--- src/rtl/store_unit.sv ---
// Store unit: turns a converted store into one word-aligned req/ack bus write.
// Optional macro STORE_UNIT_SPLIT_EN performs stores that cross a word boundary as two beats.
module store_unit #(
    parameter int unsigned TIMEOUT = 255
) (
    input  logic        clock,
    input  logic        reset,
    input  logic        start,
    input  logic [31:0] ir,
    input  logic [31:0] addr,
    input  logic [31:0] wdata,
    output logic        busy,
    output logic        done,
    output logic        misalign,
    output logic        buserr,
    output logic        mem_req,
    output logic [31:0] mem_addr,
    output logic [31:0] mem_wrdata,
    output logic [3:0]  mem_wrbits,
    input  logic        mem_ack
);

    typedef enum logic [2:0] {
        S_IDLE,
        S_REQ,
        S_DONE,
        S_ERR
`ifdef STORE_UNIT_SPLIT_EN
        , S_GAP
        , S_REQ2
`endif
    } state_t;

    state_t      state_q, state_d;
    logic [31:0] cnt_q, cnt_d;
    logic [2:0]  size_q, size_d;
    logic [31:0] addr_q, addr_d;
    logic [31:0] wdata_q, wdata_d;
    logic        bus_q, bus_d;

    logic [3:0]  mask;
    logic [7:0]  m8;
    logic [31:0] rot;
    logic [31:0] word;
    logic        tmo;
    logic        start_mis;
    logic        unused_bits;

    assign unused_bits = ^{ir[31:15], ir[11:0], m8[7:4]};

    always_comb begin
        mask = 4'b1111;
        unique case (size_q)
            3'b000:  mask = 4'b0001;
            3'b001:  mask = 4'b0011;
            default: mask = 4'b1111;
        endcase
    end

    assign m8   = {4'b0000, mask} << addr_q[1:0];
    assign word = {addr_q[31:2], 2'b00};
    assign tmo  = (TIMEOUT != 0) && (cnt_q == TIMEOUT - 32'd1);

    // Checked on the live inputs so the first state after IDLE is already right.
    assign start_mis = ((ir[14:12] == 3'b001) && addr[0]) ||
                       ((ir[14:12] != 3'b000) && (ir[14:12] != 3'b001) &&
                        (addr[1:0] != 2'b00));

    always_comb begin
        rot = wdata_q;
        unique case (addr_q[1:0])
            2'd0: rot = wdata_q;
            2'd1: rot = {wdata_q[23:0], wdata_q[31:24]};
            2'd2: rot = {wdata_q[15:0], wdata_q[31:16]};
            2'd3: rot = {wdata_q[7:0],  wdata_q[31:8]};
        endcase
    end

    always_comb begin
        state_d = state_q;
        cnt_d   = cnt_q;
        size_d  = size_q;
        addr_d  = addr_q;
        wdata_d = wdata_q;
        bus_d   = bus_q;
        unique case (state_q)
            S_IDLE: begin
                if (start) begin
                    size_d  = ir[14:12];
                    addr_d  = addr;
                    wdata_d = wdata;
                    bus_d   = 1'b0;
                    cnt_d   = '0;
`ifdef STORE_UNIT_SPLIT_EN
                    state_d = S_REQ;
`else
                    state_d = start_mis ? S_ERR : S_REQ;
`endif
                end
            end
            S_REQ: begin
                if (mem_ack) begin
`ifdef STORE_UNIT_SPLIT_EN
                    state_d = (m8[7:4] != 4'b0000) ? S_GAP : S_DONE;
`else
                    state_d = S_DONE;
`endif
                end else if (tmo) begin
                    state_d = S_ERR;
                    bus_d   = 1'b1;
                end else begin
                    cnt_d = cnt_q + 32'd1;
                end
            end
`ifdef STORE_UNIT_SPLIT_EN
            S_GAP: begin
                cnt_d   = '0;
                state_d = S_REQ2;
            end
            S_REQ2: begin
                if (mem_ack) begin
                    state_d = S_DONE;
                end else if (tmo) begin
                    state_d = S_ERR;
                    bus_d   = 1'b1;
                end else begin
                    cnt_d = cnt_q + 32'd1;
                end
            end
`endif
            S_DONE:  state_d = S_IDLE;
            S_ERR:   state_d = S_IDLE;
            default: state_d = S_IDLE;
        endcase
    end

    always_ff @(posedge clock or negedge reset) begin
        if (!reset) begin
            state_q <= S_IDLE;
            cnt_q   <= '0;
            size_q  <= '0;
            addr_q  <= '0;
            wdata_q <= '0;
            bus_q   <= 1'b0;
        end else begin
            state_q <= state_d;
            cnt_q   <= cnt_d;
            size_q  <= size_d;
            addr_q  <= addr_d;
            wdata_q <= wdata_d;
            bus_q   <= bus_d;
        end
    end

    assign busy       = (state_q != S_IDLE);
    assign done       = (state_q == S_DONE) || (state_q == S_ERR);
    assign buserr     = (state_q == S_ERR) && bus_q;
    assign mem_wrdata = rot;

`ifdef STORE_UNIT_SPLIT_EN
    assign misalign   = 1'b0;
    assign mem_req    = (state_q == S_REQ) || (state_q == S_REQ2);
    assign mem_addr   = (state_q == S_REQ2) ? word + 32'd4 : word;
    assign mem_wrbits = (state_q == S_REQ)  ? m8[3:0] :
                        (state_q == S_REQ2) ? m8[7:4] : 4'b0000;
`else
    assign misalign   = (state_q == S_ERR) && !bus_q;
    assign mem_req    = (state_q == S_REQ);
    assign mem_addr   = word;
    assign mem_wrbits = (state_q == S_REQ) ? m8[3:0] : 4'b0000;
`endif

endmodule

--- config.mk ---
export PLATFORM = asap7
export DESIGN_NAME = store_unit
export DESIGN_NICKNAME = d
export VERILOG_FILES = /design/src/rtl/store_unit.sv
export SDC_FILE = /design/constraint.sdc
export NUM_CORES = 1
export LEC_CHECK = 0
export ABC_AREA = 1
export ABC_CLOCK_PERIOD_IN_PS = 440
export BUFFER_PORTS_ARGS = -buffer_cell BUFx2_ASAP7_75t_R
export CORE_MARGIN = 2
export CORE_UTILIZATION = 60
export CORNER = BC
export DETAILED_ROUTE_END_ITERATION = 8
export PLACE_DENSITY_LB_ADDON = 0.25
export SYNTH_ARGS = -nofsm -noshare
export SYNTH_HDL_FRONTEND = slang
export SYNTH_SLANG_ARGS = --single-unit
--- constraint.sdc ---
# times in ps, capacitances in fF
create_clock -name clock -period 440 [get_ports clock]
set_input_delay 66 -clock clock [delete_from_list [all_inputs] [get_ports clock]]
set_output_delay 66 -clock clock [all_outputs]
set_load 5 [all_outputs]
# Yosys cells after proc, flatten, opt, wreduce, memory -nomap -nowiden
# Cells that the tools add are included.
[word_totals]
register_bits = 103
inputBits = 100
output_inout_bits = 73
[op_classes]
n_addsub = 1
n_eq_ne = 15
shift = 1
n_mux = 16
reduce_logical = 19
[op_table]
columns = ["op", "n"]
rows = [
  ["32-bit case mux with 4 select lines", 1],
  ["32-bit two-way mux", 3],
  ["32-bit case mux with 2 select lines", 1],
  ["32-bit by 1-bit adder with 32-bit output (second input constant)", 1],
  ["32-bit by 8-bit == test with 1-bit output (second input constant)", 1],
  ["3-bit by 1-bit == test with 1-bit output (second input constant)", 3],
  ["3-bit two-way mux", 3],
  ["4-bit case mux with 2 select lines", 1],
  ["4-bit AND reduction", 2],
  ["3-bit by 2-bit == test with 1-bit output (second input constant)", 2],
  ["3-bit logical NOT", 2],
  ["2-bit != test (second input constant)", 3],
  ["3-bit by 1-bit != test with 1-bit output (second input constant)", 2],
  ["3-bit case mux with 2 select lines", 1],
  ["3-bit nonzero test", 2],
  ["1-bit logical AND", 5],
  ["2-bit == test (second input constant)", 2],
  ["4-bit two-way mux", 1],
  ["2-bit AND reduction", 2],
  ["2-bit nonzero test", 2],
  ["4-bit by 2-bit left shift with 4-bit output", 1],
  ["1-bit two-way mux", 3],
  ["2-bit by 1-bit == test with 1-bit output (second input constant)", 1],
  ["2-bit logical NOT", 1],
  ["other kinds (5)", 6],
]

# Depth between registers and ports, before layout
[logic_depth]
depth_word = 7
mapped_depth = 11
mapped_depth_nobuf = 10

# Worst setup path after synthesis
# No wires, ideal clock.
[synth_path]
kind = "register to output"
startpoint = "reg addr_q[1]"
endpoint = "out mem_wrdata[28]"
arrival_time_ps = 163.9
required_time_ps = 374.0
slack_ps = 210.1
stages_incl_launch_ff = 6
path_buffers = 1
path_cell_list = "DFFASRHQNx1 INVx1 NOR2x1 BUFx2 AO22x1 AO221x1"
[synth_via]
elab_chain_len = 2
elab_cells_between_ends = 5
classes_between = "eq/ne (3); mux (1); reduce/logical (1)"
[synth_lines]
columns = ["element", "line", "source"]
rows = [
  ["start: declaration", "37", "logic [31:0] addr_q, addr_d;"],
  ["start signal: assignment", "149", "addr_q <= addr_d;"],
  ["2-bit == test, or another cell as far along", "71", "unique case (addr_q[1:0])"],
  ["32-bit case mux with 4 select lines *", "71", ""],
  ["end: declaration", "18", "output logic [31:0] mem_wrdata,"],
]
# Mark *: on every way between the ends. The rest lies on a longest branch, timed or not.

# Worst setup path in the final report
[layout_path]
startpoint = "reg addr_q[1]"
endpoint = "out mem_wrdata[12]"
# The elaborated chain is that of the path after synthesis.

==> summary.md <==
| Metric | Value |
|---|---|
| Final-stage net count | about 1,100 |
| Slowest library cell on the worst path | DFFASRHQNx1_ASAP7_75t_R |
| Cell chain of the critical path | INVx1 > NOR2x1 > AO22x1 > AO221x1 > BUFx2 |
| Pin count of the biggest net entering global routing | approximately 140 |
| Area delta synth->final | 14.0% |
| Tightest slew margin relative to the limit | ~14% |
| Power density over the cells | around 17,000 nW/µm² |
| CTS Sinks | between 100 and 150 |
| M3 Routed Length | 999 µm |
| Number of max-cap violations | 0 |
| Routed len/inst | around 1.9 µm |
| Post-cts sizing count | 0 |
| Hold Buf Count CTS | 0 |
| Cell area after layout | around 120 µm² |
| Via count of the routed design | approximately 7,300 |
| Predominant post-synthesis flop cell | DFFASRHQNx1_ASAP7_75t_R |
| Number of global-route vias before repair | 6,612 |
| Aggregate routed wire length | around 2100 µm |
| Cell chosen for the clock root | BUFx4_ASAP7_75t_R |
| Average size of a mapped cell | approximately 0.13 µm² |
| Amount of wire on M4 after detailed routing | slightly below 200 µm |
| Synth cell types | 30 |
| Tightest Pin Transition | approximately 280 ps |
| Overall overflow remaining after global route | 0 |
| CTS clk-pin slew, worst paths | 24 ps |
| Area enclosed by the die boundary | a little under 300 µm² |
| Area of the core | 164 µm² |
| Status | completed |
| Area fraction of the dominant cell type after synthesis | approximately two fifths |
| CTS tree | done |
| Number of buffers on the longest clock path | 2 |
| DRT iter0 DRCs | between 200 and 250 |
| Synth top area cells | DFFASRHQNx1_ASAP7_75t_R 38%, NOR2x1_ASAP7_75t_R 13%, NAND2x1_ASAP7_75t_R 10% |
| Path class of the lowest-slack min-delay path | in2async |
| IO Port Bufs | around 140 |
| Initial core utilization | between 60% and 70% |
| First-pass GRT wire length | ~3300 µm |
| Async SR Flop Fraction | 100% |
| Number of synthesis warnings | 1 |
| Post-route minimum period | between 300 and 400 ps |
| Fraction of final layout cells with drive strength greater than 1 | between 10% and 20% |
| Dpl hpwl | around 1600 µm |
| Post-synthesis instance total | ~810 |
| Static leakage power | about 51 nW |
| Clock Latency Late Sink | about 52 ps |
| Total placed instance area | approximately 110 µm² |
| Num rows | 47 |
| Final setup violation count | 0 |
| Worst path max stage delay | a little under 60 ps |
| Antenna diodes | 0 |
| Die height | 17.0 µm |
| CP Capture Type | primary output |
| Final number of hold-violating endpoints | 0 |
| ANT nets after route | 0 |
| CTS H-tree depth | 3 |
| Synthesized cell area | slightly above 100 µm² |
| Final Slew Violations | 0 |
| I/O Pins | about 170 |
| Final critical-path share of the clock period | 76.4% |
| DRC violation count after routing | 0 |
| Final-layout setup total negative slack | 0 ps |
| Worst voltage drop across the vdd grid | 5.55 mV |
| Worst Path Required | 374 ps |
| Routability cong. | 0.567 |
| Kind of start point of the critical path | register |
| Yosys reg bits | approximately 100 |
| Total iterations of the first detailed-routing run | 4 |
| Crit path kind | reg2out |
| Most area-hungry cell type in the Yosys netlist | DFFASRHQNx1_ASAP7_75t_R |
| Clock buffers created by TritonCTS | 9 |
| Arr. time, crit path | 270 ps |
| Share of the yosys chip area belonging to registers | a little under two fifths |
| Detail-routed via count per cell | around 6.7 |
| Worst-path fanout max | 32 |
| Gr usage total | 8.71% |
| Setup Fix Bufs, Post-CTS | 0 |
| Setup repair after global routing missed its margin | false |
| Clock skew | 4.37 ps |
| Die X | around 17 µm |
| Fmax | 2970 MHz |
| Detailed-routing wirelength on M2 | between 700 and 800 µm |
## Yosys cell counts (2+ instances only)
| library cell | count |
|---|---|
| INVx3_ASAP7_75t_R | 2 |
| AO22x1_ASAP7_75t_R | 32 |
| AOI21x1_ASAP7_75t_R | 8 |
| AND3x1_ASAP7_75t_R | 5 |
| OR2x2_ASAP7_75t_R | 5 |
| NAND2x1_ASAP7_75t_R | 116 |
| AND2x2_ASAP7_75t_R | 7 |
| BUFx6f_ASAP7_75t_R | 2 |
| OA21x2_ASAP7_75t_R | 3 |
| AO221x1_ASAP7_75t_R | 32 |
| INVx1_ASAP7_75t_R | 107 |
| BUFx4f_ASAP7_75t_R | 2 |
| DFFASRHQNx1_ASAP7_75t_R | 102 |
| XOR2x2_ASAP7_75t_R | 8 |
| OA211x2_ASAP7_75t_R | 2 |
| AO21x1_ASAP7_75t_R | 79 |
| BUFx2_ASAP7_75t_R | 77 |
| OAI21x1_ASAP7_75t_R | 47 |
| AND4x1_ASAP7_75t_R | 3 |
| NOR2x1_ASAP7_75t_R | 153 |
| NOR3x1_ASAP7_75t_R | 3 |
| NAND3x1_ASAP7_75t_R | 8 |
## worst max-delay path, delay by kind of cell, from the launching register on
family,cells,cell delay (ps)
compound gates,2,61
buf+inv,2,41
flops,1,60
simple gates,1,53
## placed cells by master (no fill, tap or decap)
cell / netlist / routed
BUFx4_ASAP7_75t_R: 0 / 9
AO22x1_ASAP7_75t_R: 32 / 32
INVx3_ASAP7_75t_R: 2 / 2
BUFx2_ASAP7_75t_R: 77 / 141
NOR3x1_ASAP7_75t_R: 3 / 3
OAI21x1_ASAP7_75t_R: 47 / 47
AND2x2_ASAP7_75t_R: 7 / 7
AO221x1_ASAP7_75t_R: 32 / 32
BUFx8_ASAP7_75t_R: 0 / 1
OR4x1_ASAP7_75t_R: 1 / 1
CKINVDCx6p67_ASAP7_75t_R: 0 / 2
NOR2x2_ASAP7_75t_R: 1 / 1
AND4x1_ASAP7_75t_R: 3 / 3
TIELOx1_ASAP7_75t_R: 1 / 2
AND3x4_ASAP7_75t_R: 0 / 1
AND3x1_ASAP7_75t_R: 5 / 4
DFFASRHQNx1_ASAP7_75t_R: 102 / 102
NOR2x1_ASAP7_75t_R: 153 / 153
AND2x4_ASAP7_75t_R: 1 / 1
BUFx6f_ASAP7_75t_R: 2 / 3
AOI21x1_ASAP7_75t_R: 8 / 8
AO21x1_ASAP7_75t_R: 79 / 79
INVx5_ASAP7_75t_R: 0 / 2
CKINVDCx8_ASAP7_75t_R: 0 / 1
NAND2x2_ASAP7_75t_R: 1 / 1
TIEHIx1_ASAP7_75t_R: 1 / 102
XOR2x2_ASAP7_75t_R: 8 / 8
OA211x2_ASAP7_75t_R: 2 / 2
NAND3x1_ASAP7_75t_R: 8 / 8
NAND2x1_ASAP7_75t_R: 116 / 116
INVx2_ASAP7_75t_R: 1 / 1
INVx4_ASAP7_75t_R: 0 / 1
INVx1_ASAP7_75t_R: 107 / 107
OA21x2_ASAP7_75t_R: 3 / 3
OR2x2_ASAP7_75t_R: 5 / 5
## worst paths after layout
check | start | endpoint | slack [ps] | depth (start not counted)
hold / removal | reset | cnt_q[16] | 21 | 2
min in group clock | addr[9] | addr_q[9] | 24 | 2
setup / recovery | addr_q[1] | mem_wrdata[12] | 104 | 5
max in group asynchronous | reset | cnt_q[13] | 332 | 2
hold reg to reg | cnt_q[1] | cnt_q[1] | 45 | 1
setup reg to reg | state_q[1] | cnt_q[14] | 121 | 10
## stage by stage
stage               util [%]  setup slack [ps]  power [mW]  cells  hold WS (ps)
floorplan                  -               210        1.60    913          43.0
global placement        69.2               136        1.80   1069          44.7
detailed placement      69.2               135        1.81   1069          44.7
CTS                     70.7               105        2.01   1085          22.7
global route            70.7              90.7        2.08   1085          20.8
finish                  70.7               104        2.01   1085          20.8
## layout make-up
type                    instances  area (µm²)
clock buffers                  10        1.09
clock inverters                 6        1.31
fillers                       893        48.1
inverters                     110        4.88
multi-input cells             515        51.8
flip-flops and latches        102        38.7
well taps                      94        2.74
tie cells                     104        4.55
repair buffers                144        10.7
## registers in the layout, indices dropped and copies added, names as in the netlist
signal and count:
addr_q 32, bus_q 1, cnt_q 32, size_q 3
state_q 2, wdata_q 32
## power by group
part | leakage [nW] | internal (mW) | switching [mW]
logic | 38.1 | 0.469 | 0.751
clock network | 1.43 | 0.0739 | 0.138
registers | 11.2 | 0.471 | 0.106
## logic make-up (layout without fill, tap and decap cells)
kind of cell	after synthesis	in the layout	share of synthesized area [%]
AOI/OAI and AO/OA	203	203	22.4
xor gates and xnor gates	8	8	1.26
buffers and inverters	192	270	10.9
DFF	102	102	38.1
other	2	104	0.0862
and+or+nand+nor	304	304	27.2
## routing by layer
metal,GRT usage [%],vias to the layer above
M1,-,2813
M2,19.3,3885
M3,17.5,488
M4,1.67,116
M5,4.03,2
M6,0,2
M7,0,-
Note: power is estimated with default switching activity, not from simulation.
